===== config.mk =====
export PLATFORM = asap7
export DESIGN_NAME = alu_pipe
export DESIGN_NICKNAME = d
export VERILOG_FILES = /design/src/rtl/alu_pipe.sv
export SDC_FILE = /design/constraint.sdc
export NUM_CORES = 1
export LEC_CHECK = 0
export BUFFER_PORTS_ARGS = -buffer_cell BUFx4_ASAP7_75t_R
export CAP_MARGIN = 20
export CORE_ASPECT_RATIO = 0.9
export CORE_MARGIN = 1
export CORE_UTILIZATION = 50
export CORNER = BC
export DETAILED_ROUTE_END_ITERATION = 8
export PLACE_DENSITY = 0.71
export SLEW_MARGIN = 20
export SYNTH_ARGS = -nofsm -noshare
export SYNTH_HDL_FRONTEND = slang
export SYNTH_SLANG_ARGS = --single-unit

===== constraint.sdc =====
# times in ps, capacitances in fF
create_clock -name clk -period 398 [get_ports clk]
set_clock_uncertainty 15 [all_clocks]
set_input_delay 79.6 -clock clk [delete_from_list [all_inputs] [get_ports clk]]
set_output_delay 79.6 -clock clk [all_outputs]
set_load 2 [all_outputs]

===== src/rtl/alu_pipe.sv =====
// ============================================================================
//  Module   : alu_pipe
//  Purpose  : Handshaked, registered ALU. Takes one operation per valid/ready
//             transfer and returns the result with zero/carry/overflow/negative
//             flags on a valid/ready output. Single-cycle ops sustain one result
//             per clock; ALU_MUL is an iterative shift-add taking WIDTH+1
//             cycles.
//  Ports    : clk, reset (async, active-high)
//             in_valid / in_ready          : operation handshake
//             op1, op2, operation          : operands and opcode
//             out_valid / out_ready        : result handshake
//             result, zero, carry,
//             overflow, negative           : registered result and flags
//             busy                         : high while multiplying
//  Revision : 1.0 - initial release
// ============================================================================
`default_nettype none

// Opcode set of the original combinational ALU, extended with shifts and the
// iterative multiply. The 4-bit base leaves room for undefined encodings,
// which produce a zero result.
typedef enum logic [3:0] {
    ALU_ADD = 4'd0,
    ALU_SUB = 4'd1,
    ALU_AND = 4'd2,
    ALU_OR  = 4'd3,
    ALU_XOR = 4'd4,
    ALU_LT  = 4'd5,
    ALU_SLL = 4'd6,
    ALU_SRL = 4'd7,
    ALU_MUL = 4'd8
} alu_operation_t;

module alu_pipe #(
    parameter int WIDTH = 8
) (
    input  logic              clk,
    input  logic              reset,
    input  logic              in_valid,
    output logic              in_ready,
    input  logic [WIDTH-1:0]  op1,
    input  logic [WIDTH-1:0]  op2,
    input  alu_operation_t    operation,
    output logic              out_valid,
    input  logic              out_ready,
    output logic [WIDTH-1:0]  result,
    output logic              zero,
    output logic              carry,
    output logic              overflow,
    output logic              negative,
    output logic              busy
);

    // Counter must hold the value WIDTH itself.
    localparam int c_CW  = $clog2(WIDTH + 1);
    // Shift amount is compared against WIDTH in a width that cannot truncate.
    localparam int c_EXT = 33 - WIDTH;

    typedef enum logic [1:0] {
        S_IDLE = 2'd0,
        S_MUL  = 2'd1,
        S_DONE = 2'd2
    } state_t;

    state_t                 r_state;
    state_t                 w_state_nxt;

    logic [2*WIDTH-1:0]     r_mcand;
    logic [WIDTH-1:0]       r_mplier;
    logic [2*WIDTH-1:0]     r_acc;
    logic [c_CW-1:0]        r_cnt;

    logic [WIDTH-1:0]       r_result;
    logic                   r_zero;
    logic                   r_carry;
    logic                   r_overflow;
    logic                   r_negative;

    logic                   w_accept;
    logic                   w_is_mul;
    logic [WIDTH:0]         w_sum;
    logic [WIDTH:0]         w_diff;
    logic [32:0]            w_shamt_ext;
    logic                   w_shamt_big;
    logic [WIDTH-1:0]       w_res;
    logic                   w_carry;
    logic                   w_ovf;

    // ------------------------------------------------------------------------
    // Handshake
    // ------------------------------------------------------------------------
    assign in_ready  = (r_state == S_IDLE) || ((r_state == S_DONE) && out_ready);
    assign w_accept  = in_valid && in_ready;
    assign w_is_mul  = (operation == ALU_MUL);

    assign out_valid = (r_state == S_DONE);
    assign busy      = (r_state == S_MUL);
    assign result    = r_result;
    assign zero      = r_zero;
    assign carry     = r_carry;
    assign overflow  = r_overflow;
    assign negative  = r_negative;

    // ------------------------------------------------------------------------
    // Single-cycle arithmetic on the live inputs; registered on the accept edge
    // ------------------------------------------------------------------------
    assign w_sum       = {1'b0, op1} + {1'b0, op2};
    // MSB of the extended difference is the unsigned borrow (op1 < op2).
    assign w_diff      = {1'b0, op1} - {1'b0, op2};
    assign w_shamt_ext = {{c_EXT{1'b0}}, op2};
    assign w_shamt_big = (w_shamt_ext >= 33'(WIDTH));

    always_comb begin
        w_res   = '0;
        w_carry = 1'b0;
        w_ovf   = 1'b0;
        case (operation)
            ALU_ADD: begin
                w_res   = w_sum[WIDTH-1:0];
                w_carry = w_sum[WIDTH];
                w_ovf   = (op1[WIDTH-1] == op2[WIDTH-1]) &&
                          (w_sum[WIDTH-1] != op1[WIDTH-1]);
            end
            ALU_SUB: begin
                w_res   = w_diff[WIDTH-1:0];
                w_carry = w_diff[WIDTH];
                w_ovf   = (op1[WIDTH-1] != op2[WIDTH-1]) &&
                          (w_diff[WIDTH-1] != op1[WIDTH-1]);
            end
            ALU_AND: w_res = op1 & op2;
            ALU_OR:  w_res = op1 | op2;
            ALU_XOR: w_res = op1 ^ op2;
            ALU_LT:  w_res = {{(WIDTH-1){1'b0}}, w_diff[WIDTH]};
            ALU_SLL: w_res = w_shamt_big ? '0 : (op1 << op2);
            ALU_SRL: w_res = w_shamt_big ? '0 : (op1 >> op2);
            ALU_MUL: w_res = '0;    // handled by the iterative datapath
            default: w_res = '0;
        endcase
    end

    // ------------------------------------------------------------------------
    // FSM
    // ------------------------------------------------------------------------
    always_ff @(posedge clk or posedge reset) begin
        if (reset) begin
            r_state <= S_IDLE;
        end else begin
            r_state <= w_state_nxt;
        end
    end

    always_comb begin
        w_state_nxt = r_state;
        case (r_state)
            S_IDLE: begin
                if (w_accept) begin
                    w_state_nxt = w_is_mul ? S_MUL : S_DONE;
                end
            end
            S_MUL: begin
                if (r_cnt == '0) begin
                    w_state_nxt = S_DONE;
                end
            end
            S_DONE: begin
                if (out_ready) begin
                    if (in_valid) begin
                        w_state_nxt = w_is_mul ? S_MUL : S_DONE;
                    end else begin
                        w_state_nxt = S_IDLE;
                    end
                end
            end
            default: w_state_nxt = S_IDLE;
        endcase
    end

    // ------------------------------------------------------------------------
    // Datapath: result/flag registers and the shift-add multiplier
    // ------------------------------------------------------------------------
    always_ff @(posedge clk or posedge reset) begin
        if (reset) begin
            r_mcand    <= '0;
            r_mplier   <= '0;
            r_acc      <= '0;
            r_cnt      <= '0;
            r_result   <= '0;
            r_zero     <= 1'b0;
            r_carry    <= 1'b0;
            r_overflow <= 1'b0;
            r_negative <= 1'b0;
        end else if (w_accept) begin
            if (w_is_mul) begin
                r_mcand  <= {{WIDTH{1'b0}}, op1};
                r_mplier <= op2;
                r_acc    <= '0;
                r_cnt    <= c_CW'(WIDTH);
            end else begin
                r_result   <= w_res;
                r_zero     <= (w_res == '0);
                r_carry    <= w_carry;
                r_overflow <= w_ovf;
                r_negative <= w_res[WIDTH-1];
            end
        end else if (r_state == S_MUL) begin
            if (r_cnt != '0) begin
                if (r_mplier[0]) begin
                    r_acc <= r_acc + r_mcand;
                end
                r_mcand  <= r_mcand << 1;
                r_mplier <= r_mplier >> 1;
                r_cnt    <= r_cnt - c_CW'(1);
            end else begin
                // Counter exhausted: the accumulator holds the full product.
                r_result   <= r_acc[WIDTH-1:0];
                r_zero     <= (r_acc[WIDTH-1:0] == '0);
                r_carry    <= |r_acc[2*WIDTH-1:WIDTH];
                r_overflow <= 1'b0;
                r_negative <= r_acc[WIDTH-1];
            end
        end
    end

endmodule

`default_nettype wire


# --- After elaboration in Yosys (flattened, before gate mapping) ---
# Cells that the tools add are included.
classes:
  n_addsub: 4
  n_mul: 0
  n_div: 0
  magnitude_cmp: 1
  n_eq_ne: 20
  n_shift: 2
  n_mux: 48
  bitwise: 3
  n_reduce_logical: 19
ops:
  columns: ["op", "n"]
  rows:
  - ["$mux 16", 9]
  - ["$mux 8", 10]
  - ["$pmux 8 s8", 1]
  - ["$add 16x16->16", 1]
  - ["$eq 4x3->1 const B", 4]
  - ["$logic_not 8->1", 2]
  - ["$mux 1", 16]
  - ["$mux 4", 4]
  - ["$mux 2", 5]
  - ["$add 8x8->9", 1]
  - ["$reduce_and 3->1", 3]
  - ["$sub 8x8->9", 1]
  - ["$and 8x8->8", 1]
  - ["$eq 4x2->1 const B", 2]
  - ["$ge 8x4->1 const B", 1]
  - ["$logic_not 4->1", 2]
  - ["$or 8x8->8", 1]
  - ["$reduce_or 8->1", 1]
  - ["$shl 8x8->8", 1]
  - ["$shr 8x8->8", 1]
  - ["$xor 8x8->8", 1]
  - ["$ne 2x1->1 const B", 3]
  - ["$ne 2x2->1 const B", 3]
  - ["$pmux 2 s3", 1]
  - ["14 further kinds", 22]
totals:
  regBits: 58
  latch_bits: 0
  mem_bits_rw: 0
  romBits: 0
  in_bits: 24
  n_memories: 0

# --- Depth between registers and ports, before layout ---
# Gate-level depths: netlist (run 1).
depth:
  word_depth: 6
  depth_mapped: 15
  mapped_depth_nobuf: 14

# --- Least setup slack after synthesis (run 1) ---
# Ideal clock, no wire load.
synth_path:
  path_kind: "input port to flip-flop"
  startpoint: "input port op2[0]"
  endpoint: "register r_zero (netlist: zero)"
  setup_time_ps: 14.9
  t_arrival_ps: 359.0
  slack_ps: 9.1
  path_stages: 15
  path_buffers: 2
  cell_sequence: "BUFx2 BUFx2 AND2x2 FAx1 INVx1 FAx1 MAJx2 MAJx2 INVx1 MAJx2 MAJx2 XNOR2x2 NAND2x1 OA211x2 AO221x1"
synth_via:
  elab_chain_len: 6
synth_lines:
  columns: ["element", "line_no", "rtl"]
  rows:
  - ["from (decl)", "42", "input logic [WIDTH-1:0] op2,"]
  - ["$ge 8x4->1 (tied with other cells)", "111", "assign w_shamt_big = (w_shamt_ext >= 33'(WIDTH));"]
  - ["$mux 8, on equally long branches", "135, 134", null]
  - ["$pmux 8 s8 (*)", "117", "case (operation)"]
  - ["$logic_not 8->1 (*)", "200", "r_zero <= (w_res == '0);"]
  - ["$mux 1 (*)", "193", "if (w_is_mul) begin"]
  - ["$mux 1 (*)", "192", "end else if (w_accept) begin"]
  - ["to (signal assigned)", "200", null]
  - ["to (signal assigned)", "216", "r_zero <= (r_acc[WIDTH-1:0] == '0);"]
  - ["to (decl)", "74", "logic r_zero;"]
# Mark *: on every way between the ends. The rest lies on a longest branch, timed or not. The select of a mux whose other input is x is not followed.
# A chain may end at the register's enable or synchronous reset.

# --- Final worst setup path (run 1) ---
layout_path:
  startpoint: "register r_mcand[0]"
  endpoint: "register r_acc[14]"
layout_via:
  elab_chain_len: 5
layout_lines:
  columns: ["element", "line_no", "rtl"]
  rows:
  - ["from (decl)", "68", "logic [2*WIDTH-1:0] r_mcand;"]
  - ["from (signal assigned)", "194", "r_mcand <= {{WIDTH{1'b0}}, op1};"]
  - ["from (signal assigned)", "210", "r_mcand <= r_mcand << 1;"]
  - ["$add 16x16->16", "208", "r_acc <= r_acc + r_mcand;"]
  - ["$mux 16", "207", "if (r_mplier[0]) begin"]
  - ["$mux 16", "206", "if (r_cnt != '0) begin"]
  - ["$mux 16", "205", "end else if (r_state == S_MUL) begin"]
  - ["$mux 16", "192", null]
  - ["to (signal assigned)", "208", null]
  - ["to (decl)", "70", "logic [2*WIDTH-1:0] r_acc;"]
# No other way between the ends. The select of a mux whose other input is x is not followed.

==> impl_metrics.yaml, run 1 <==
outcome:
  status: "finished, final reports clean"
route:
  wl_per_cell_um: 2.25
  firstDrtPassIters: 4
  num_vias: 6436
  m2Wirelength_um: 699
  drc_errors: 0
  wirelength_um: 1810
  wl_m4_um: 247
  wl_m3_um: 843
  vias_per_cell: 7.98
  ant_nets: 0
  top_layer_used: "M5"
  drt_iter0_drc: 196
clocking:
  holdBufCountCts: 0
  clk_latency_ps: 47
  cts_tree: "done"
  clkSlewWorstSetupHoldPaths_ps: 15
  cts-root-buf: "BUFx4"
  cts_resized: 0
  cts_setup_buffers: 0
  cts_num_sinks: 57
  ctsHtreeMaxLevel: 3
  cts_buffer_depth: 2
  cts_buffers: 9
global_route:
  grt_overflow_total: 0
  grt_pass1_vias: 5647
  grt_util_all_layers: 0.102
  grt_start_max_net_pins: 58
  grt_pass1_wl_um: 2870
placed_design:
  dp_hpwl_um: 1390
  gp_congestion: 0.594
  io_buffers: 38
  placed_area_um2: 86.4
setup_path:
  cp.required_ps: 414
  critPathMaxFanout: 4
  endpoint_kind: "flop"
  crit_arrival_ps: 368
  worstSetupStartpointType: "flop"
  worst-setup-path-type: "reg2reg"
logic_synthesis:
  synth.top_cell.area_share: 0.267
  synthXorXnorAreaFrac: 0.0635
  synth_comb_area_leader: "compound AO/OA/AOI/OAI gates"
  synthTopCellsByArea: "DFFASRHQNx1 (27%), AO21x1 (6.4%), BUFx2 (5.0%)"
  syn_inst: 657
  synthFlopType: "DFFASRHQNx1"
  post_synth.cell_area_avg_um2: 0.123
  synth_cell_types: 38
  ys_seq_elements: 57
  synth_seq_area_share: 0.267
  yosys_warnings: 1
  syn_area_um2: 80.9
  yosysTopAreaCell: "DFFASRHQNx1"
  synth_compound_area_frac: 0.319
  async_flop_share: 1.00
  synthSimpleGateAreaFrac: 0.194
  synth_adder_area_share: 0.0590
finish:
  final_common_cell: "INVx1"
  final_cell_mix: "INVx1 (77), AO21x1 (59), DFFASRHQNx1 (57), TIEHIx1 (57), BUFx4 (47)"
  area_growth_pct: 8.89
  postLayoutCellArea_um2: 88.1
  diodes: 0
  layout-drive-gt1-share: 0.338
  fillers: 853
  nets: 744
sta:
  period_share: 0.884
  slew-limit-headroom: 0.565
  min_period_ps: 352
  setup_viol: 0
  final_hold_viol_count: 0
  fmax_mhz: 2840
  slew_viol_final: 0
  setup_tns_ps: 0
  worstMarginPinSlew_ps: 139
  rsz0062_at_grt: "no"
worst_hold_path:
  min_path_type: "reg2reg"
floorplanning:
  core_area_um2: 158
  die-height_um: 14.1
  die_w_um: 15.4
  num_rows: 44
  start_util: 0.510
  io_pins: 39
  fp.dieArea_um2: 217
power:
  ir_drop_mv: 4.99
  power.density_nw_per_um2: 19400
  power.leakage_nw: 49.5
flow_run:
  cap_violations: 0
## critical path, stage by stage, from the launching register on
cell	delay (ps)
DFFASRHQNx1	53
OR2x2	23
FAx1	25
INVx1	12
MAJx2	23
AO221x1	25
OA211x2	28
OR4x1	32
AND3x1	18
AO22x1	28
OR4x1	28
AND5x1	17
OAI21x1	9
## final timing paths
check / startpoint / to / slack [ps] / cells past startpoint
max: r_mcand[0] / r_acc[14] / 46 / 12
min: result[4] / result[4] / 23 / 1
max in group asynchronous: reset / r_mcand[0] / 274 / 3
min reg2reg: result[4] / result[4] / 23 / 1
min in group asynchronous: reset / result[4] / 57 / 3
max reg2reg: r_mcand[0] / r_acc[14] / 46 / 12
## logic make-up after synthesis
group,after synthesis
compound gates,225
xor+xnor,32
fa+ha+maj,33
buf+inv,137
flops,57
other cells,1
simple gates,172
## area by class of cell
type	count	area (um^2)	area share
clock buffer	12	1.40	0.0159
clock inverter	4	0.306	0.00348
inverter	77	3.37	0.0382
multi-input combinational	462	51.4	0.584
sequential	57	21.6	0.245
tap	88	2.57	0.0291
tie	57	2.49	0.0283
timing repair buffer	50	4.93	0.0560
## state kept, by name (all words and copies together) (netlist names)
register,flops
overflow,1
result,8
r_cnt,4
r_acc,16
zero,1
carry,1
r_mplier,8
r_mcand,16
r_state,2
## metal layers
metal / track usage / vias to the layer above
M1: - / 2348
M2: 0.260 / 3550
M3: 0.190 / 508
M4: 0.0313 / 30
M5: 0.0146 / 0
M6: 0 / 0
M7: 0 / -
## power breakdown
part           switching (mW)  internal, mW  total [mW]
Combinational           0.483         0.526        1.01
Sequential              0.175         0.348       0.523
Clock                  0.0851        0.0902       0.175
## stage by stage
stage | total power, mW | hold WS [ps] | std cells | setup WS, ps | util
finish | 1.71 | 23.1 | 807 | 46.0 | 0.556
global route | 1.77 | 24.3 | 807 | 36.2 | 0.556
CTS | 1.71 | 23.6 | 807 | 48.6 | 0.556
detailed placement | 1.53 | 23.4 | 791 | 20.5 | 0.545
global placement | 1.51 | 23.3 | 791 | 23.4 | 0.545
floorplan | 1.41 | 21.9 | 713 | 9.11 | -
## Yosys cell counts, types with 2 or more instances
| cell type | count |
|---|---|
| NOR2x1 | 15 |
| NAND2x1 | 37 |
| OR4x1 | 8 |
| OA211x2 | 34 |
| OA22x2 | 5 |
| BUFx2 | 56 |
| AND3x1 | 15 |
| AO31x2 | 2 |
| OR3x1 | 33 |
| AO32x1 | 8 |
| AND4x1 | 12 |
| AO222x2 | 2 |
| NOR3x1 | 3 |
| BUFx3 | 3 |
| OA21x2 | 26 |
| FAx1 | 6 |
| AND2x2 | 31 |
| AND5x1 | 2 |
| DFFASRHQNx1 | 57 |
| OA222x2 | 3 |
| AOI21x1 | 27 |
| INVx1 | 77 |
| OAI21x1 | 26 |
| OAI22x1 | 8 |
| AO21x1 | 59 |
| MAJx2 | 27 |
| AO22x1 | 9 |
| OR2x2 | 14 |
| XOR2x2 | 11 |
| AO221x1 | 9 |
| AOI221x1 | 2 |
| XNOR2x2 | 21 |
| AOI22x1 | 4 |
No activity file was read; power rests on OpenSTA's default activity.
==> inputs of run 2 (changes only) <==
--- a/config.mk
+++ b/config.mk
@@ -5,6 +5,7 @@
 export SDC_FILE = /design/constraint.sdc
 export NUM_CORES = 1
 export LEC_CHECK = 0
+export ABC_AREA = 1
 export BUFFER_PORTS_ARGS = -buffer_cell BUFx4_ASAP7_75t_R
 export CAP_MARGIN = 20
 export CORE_ASPECT_RATIO = 0.9
==> run 2 against run 1 <==
Net effect:
- worst setup slack better by 44 ps
- die area up 4.4%
- worst hold slack better by 0.054 ps
- critical path depth up 5
- sequential cell count unchanged
- design area up 7.2%
- non-clock buffer count down 3
- register-to-register slack better by 62 ps
- maximum frequency up 14%
- power down 29%
- largest power group unchanged
- highest routed layer unchanged
==> impl_metrics.yaml, run 2 <==
power:
  p_switching_uw: 495
  seq_power_share: 0.319
  p_int_uw: 726
  power_frac_comb: 0.506
  swShare: 0.405
  ir_drop_mv: 3.39
  power_mw: 1.22
  power.density_nw_per_um2: 12900
  power.leakage_nw: 52.1
  clkPwrFrac: 0.174
clocking:
  cts_num_sinks: 57
  cts_buffer_depth: 2
  cts_tree: "done"
  cts_setup_buffers: 0
  clkSlewWorstSetupHoldPaths_ps: 14
  cts_buffers: 9
  cts-root-buf: "BUFx4"
  clk_latency_ps: 46
  holdBufCountCts: 0
  cts_resized: 0
  ctsHtreeMaxLevel: 3
logic_synthesis:
  async_flop_share: 1.00
  yosys_warnings: 1
  yosysTopAreaCell: "DFFASRHQNx1"
  post_synth.cell_area_avg_um2: 0.117
  synth.top_cell.area_share: 0.254
  synth.most_common_cell: "INVx1"
  synth_cell_types: 36
  synthFlopType: "DFFASRHQNx1"
  synth_commonest_cells: "INVx1 (117), NAND2x1 (87), NOR2x1 (79), OAI21x1 (62), AO21x1 (61)"
  syn_inst: 727
  synth_seq_area_share: 0.254
  ys_seq_elements: 57
  syn_area_um2: 85.0
  synthTopCellsByArea: "DFFASRHQNx1 (25%), NAND2x1 (8.9%), OAI21x1 (8.5%)"
route:
  wl_m4_um: 239
  m2Wirelength_um: 715
  drt_iter0_drc: 145
  vias_per_cell: 7.30
  ant_nets: 0
  wl_per_cell_um: 2.06
  drc_errors: 0
  firstDrtPassIters: 4
  wirelength_um: 1870
  num_vias: 6610
  wl_m3_um: 880
global_route:
  grt_start_max_net_pins: 37
  grt_pass1_wl_um: 3010
  grt_pass1_vias: 6002
  grt_overflow_total: 0
  grt_util_all_layers: 0.103
floorplanning:
  core_area_um2: 167
  fp.dieArea_um2: 226
  start_util: 0.510
  num_rows: 45
  die-height_um: 14.4
  io_pins: 39
  die_w_um: 15.7
placed_design:
  gp_congestion: 0.599
  dp_hpwl_um: 1530
  placed_area_um2: 92.3
  io_buffers: 38
sta:
  slew-limit-headroom: 0.527
  fmax_mhz: 3250
  rsz0062_at_grt: "no"
  setup_viol: 0
  worstMarginPinSlew_ps: 151
  period_share: 0.774
  holdWs_ps: 23.2
  min_period_ps: 308
  slew_viol_final: 0
  setup_tns_ps: 0
  final_hold_viol_count: 0
worst_hold_path:
  min_path_type: "reg2reg"
  holdPathEnd: "result[4]"
  hold_depth: 1
  hp-start: "result[4]"
finish:
  diodes: 0
  postLayoutCellArea_um2: 94.4
  area_growth_pct: 11.0
  nets: 841
  fin_util: 0.567
  multiInputGateArea_um2: 55.6
  final_common_cell: "INVx1"
  fillers: 942
  final_cell_mix: "INVx1 (117), NAND2x1 (87), NOR2x1 (79)"
  largest_registers: "r_acc x16, r_mcand x16"
  layout-drive-gt1-share: 0.190
  ff_latch_area_um2: 21.6
setup_path:
  crit-reg2reg-launch: "r_state[1]"
  regToRegSetupSlack_ps: 108
  worst-setup-path-type: "in2reg"
  crit_arrival_ps: 333
  startpoint: "op2[0]"
  critPathMaxFanout: 14
  r2r-end: "r_mcand[0]"
  endpoint_kind: "flop"
  cp.required_ps: 423
  worstSetupStartpointType: "input pin"
  r2r_cells: 7
outcome:
  status: "finished, final reports clean"
flow_run:
  cap_violations: 0
==> run 2: cell types whose count changed in the layout (fill, tap and decap cells not counted), moves of 13 or more <==
cell     delta
OR3x1      -32
INVx1      +40
NAND3x1    +16
NAND2x1    +50
OAI21x1    +36
NOR2x1     +64
NOR3x1     +13
OA211x2    -19
XNOR2x2    -14
OA21x2     -15
MAJx2      -21
==> run 2: worst max-delay path, cell delays in order <==
cell,delay [ps]
BUFx4,25
INVx1,15
NOR2x1,12
FAx1,16
INVx1,17
FAx1,34
INVx1,13
NOR2x1,11
OAI21x1,12
OAI21x1,15
OAI21x1,10
OAI21x1,13
NOR2x1,11
NAND2x1,14
NOR3x1,14
NAND2x1,11
AOI21x1,8
==> run 2: worst max-delay path by stage <==
| stage | end | depth (start not counted) |
|---|---|---|
| after floorplan | zero | 17 |
| after global placement | zero | 17 |
| after detailed placement | zero | 17 |
| after CTS | zero | 17 |
| after global routing | zero | 17 |
| final | zero | 17 |
==> run 2: stage by stage <==
| step | std cells | setup slack, ps |
|---|---|---|
| 4_1_cts | 906 | 94.0 |
| 6_report | 906 | 90.1 |
| 3_5_place_dp | 890 | 47.1 |
| 2_1_floorplan | 783 | 59.6 |
| 5_1_grt | 906 | 82.8 |
| 3_3_place_gp | 890 | 50.9 |
==> run 2: kinds of logic (layout without fill, tap and decap cells) <==
kind of cell | count (synthesis) | in the layout | synth area share
other | 1 | 57 | 0.000514
DFF | 57 | 57 | 0.254
AOI/OAI and AO/OA | 214 | 214 | 0.278
xor gates and xnor gates | 19 | 19 | 0.0358
and+or+nand+nor | 275 | 275 | 0.316
buffers and inverters | 149 | 182 | 0.0917
adders and majority gates | 12 | 12 | 0.0237
==> run 2: layout make-up <==
class	count	area share
clock buffers	16	0.0229
tie cells	57	0.0264
repair buffers	47	0.0500
inverters	119	0.0554
well taps	90	0.0278
flip-flops and latches	57	0.229
multi-input cells	520	0.589
==> run 2: metal layers <==
| metal | share of wire | GRT usage |
|---|---|---|
| M4 | 0.13 | 0.0237 |
| M6 | 0 | 0 |
| M5 | 0.018 | 0.0210 |
| M2 | 0.38 | 0.266 |
| M7 | 0 | 0 |
| M3 | 0.47 | 0.194 |
==> run 2: power by group through the flow <==
stage	clock [mW]	sequential [mW]	combinational (mW)
after global placement	0	0.391	0.605
after detailed placement	0	0.394	0.614
final	0.213	0.390	0.618
after global routing	0.221	0.396	0.644
after floorplan	0	0.381	0.520
after CTS	0.215	0.389	0.615
==> inputs of run 3 (changes only) <==
==> constraint.sdc (replaced) <==
# times in ps, capacitances in fF
create_clock -name clk -period 290 [get_ports clk]
set_clock_uncertainty 15 [all_clocks]
set_input_delay 58 -clock clk [delete_from_list [all_inputs] [get_ports clk]]
set_output_delay 58 -clock clk [all_outputs]
set_load 2 [all_outputs]
==> run 3 against run 2 <==
Net effect:
- core utilization is 2.2 points higher
- cell count is 4.3% higher
- combinational power is 44% higher
- critical path depth is 5 lower
- clock power is 20% higher
- sequential cell count stayed put
- power is 38% higher
- worst setup slack worse by 80 ps
- register-to-register slack worse by 98 ps
- via count is 0.89% higher
==> impl_metrics.yaml, run 3 (synthesized netlist as in run 2, its figures left out) <==
outcome:
  status: "finished, final reports clean"
route:
  wl_m4_um: 254
  m2Wirelength_um: 749
  ant_nets: 0
  firstDrtPassIters: 4
  wl_per_cell_um: 2.04
  drc_errors: 0
  wl_m3_um: 901
  drt_iter0_drc: 127
  num_vias: 6669
  vias_per_cell: 7.06
  wirelength_um: 1930
setup_path:
  worstSetupStartpointType: "flop"
  cp.required_ps: 306
  critPathMaxFanout: 4
  critPathMaxStageDelay_ps: 40
  crit-reg2reg-launch: "r_mcand[0]"
  crit_arrival_ps: 296
  crit_chain: "INVx1 > NAND2x1 > FAx1 > INVx1 > AOI22x1 > AO21x1 > AO21x1 > AO21x2 > AOI21x1 > OAI21x1 > AND2x2 > OAI22x1"
  slowest_stage: "DFFASRHQNx1"
  endpoint_kind: "flop"
  startpoint: "r_mcand[0]"
  worst-setup-path-type: "reg2reg"
sta:
  min_period_ps: 280
  setup_viol: 0
  period_share: 0.965
  worstMarginPinSlew_ps: 86.8
  setup_tns_ps: 0
  fin_ws_ps: 10.1
  slew_viol_final: 0
  final_hold_viol_count: 0
  slew-limit-headroom: 0.729
  rsz0062_at_grt: "no"
  holdWs_ps: 18.5
  fmax_mhz: 3570
global_route:
  grt_pass1_vias: 6059
  grt_overflow_total: 0
  grt_util_all_layers: 0.104
  grt_start_max_net_pins: 47
  grt_pass1_wl_um: 3040
clocking:
  clk_latency_ps: 47
  ctsHtreeMaxLevel: 3
  cts-root-buf: "BUFx4"
  cts_tree: "done"
  cts_buffers: 9
  cts_buffer_depth: 2
  cts_num_sinks: 57
  clkSlewWorstSetupHoldPaths_ps: 16
placed_design:
  dp_hpwl_um: 1590
  gp_congestion: 0.584
  dp_cells: 929
  io_buffers: 38
  pre_cts_ws_ps: -20.3
power:
  seq_power_share: 0.320
  ir_drop_mv: 5.52
  clkPwrFrac: 0.152
  power_mw: 1.69
  p_int_uw: 974
  swShare: 0.422
  p_switching_uw: 712
  power.density_nw_per_um2: 17200
  power_frac_comb: 0.528
  power.leakage_nw: 56.0
finish:
  layout-drive-gt1-share: 0.232
  largest_registers: "r_acc x16, r_mcand x16"
  diodes: 0
  final_common_cell: "INVx1"
  fillers: 917
  final_cell_mix: "INVx1 (115), NAND2x1 (87), NOR2x1 (78)"
  nets: 880
  instances_no_fill: 945
  area_growth_pct: 15.4
flow_run:
  cap_violations: 0
floorplanning:
  num_rows: 45
  start_util: 0.510
  die-height_um: 14.4
  fp.dieArea_um2: 226
  io_pins: 39
  core_area_um2: 167
  die_w_um: 15.7
worst_hold_path:
  min_path_type: "in2async"
## run 3: changes by cell type in the layout (fill, tap and decap cells not counted), moves of 2 or more
| cell | before | now |
|---|---|---|
| BUFx8 | 4 | 0 |
| BUFx3 | 8 | 40 |
| BUFx6f | 1 | 8 |
| INVx1 | 117 | 115 |
| INVx4 | 0 | 3 |
## run 3: power by group through the flow
stage	combinational, mW	sequential (mW)	clock [mW]
finish	0.891	0.540	0.256
global route	0.927	0.547	0.268
CTS	0.889	0.540	0.258
detailed placement	0.887	0.547	0
global placement	0.875	0.544	0
floorplan	0.716	0.524	0
## run 3: stage by stage
| stage | utilization | area, um^2 |
|---|---|---|
| 5_1_grt | 0.589 | 98.2 |
| 6_report | 0.589 | 98.2 |
| 3_3_place_gp | 0.578 | 96.3 |
| 4_1_cts | 0.589 | 98.1 |
| 2_1_floorplan | - | 87.9 |
| 3_5_place_dp | 0.578 | 96.3 |
## run 3: worst paths after layout
check / endpoint / slack, ps / cells after the start
worst max-delay path: r_acc[14] / 10 / 12
worst min register to register: result[3] / 23 / 1
max in group asynchronous: result[3] / 175 / 3
worst min-delay path: r_mcand[14] / 19 / 2
min in group clk: result[3] / 23 / 1
worst max register to register: r_acc[14] / 10 / 12
## run 3: critical path, delay by kind of cell (launching register included)
family | cells | cell delay, ps
AOI/OAI and AO/OA | 7 | 113
adders and majority gates | 1 | 27
buffers and inverters | 2 | 31
DFF | 1 | 40
and+or+nand+nor | 2 | 37
## run 3: repair_timing
action	in CTS	in global routing
setup endpoints to repair	0	2
hold buffers	0	0
setup buffers	0	0
endpoints found under the hold margin	0	0
gates resized for setup	0	2
## run 3: cell type report
| type | count | area (um^2) | area share |
|---|---|---|---|
| tap | 90 | 2.62 | 0.0267 |
| multi-input combinational | 520 | 55.7 | 0.567 |
| inverter | 119 | 5.39 | 0.0550 |
| timing repair buffer | 86 | 8.54 | 0.0870 |
| sequential | 57 | 21.6 | 0.220 |
| clock buffer | 11 | 1.39 | 0.0141 |
| tie | 57 | 2.49 | 0.0254 |
| clock inverter | 5 | 0.437 | 0.00446 |
## run 3: per-layer routing
layer,GRT usage,share of wire,vias to the layer above
M1,-,-,2564
M5,0.0136,0.013,0
M6,0,0,0
M7,0,0,-
M3,0.197,0.47,434
M2,0.266,0.39,3645
M4,0.0323,0.13,26
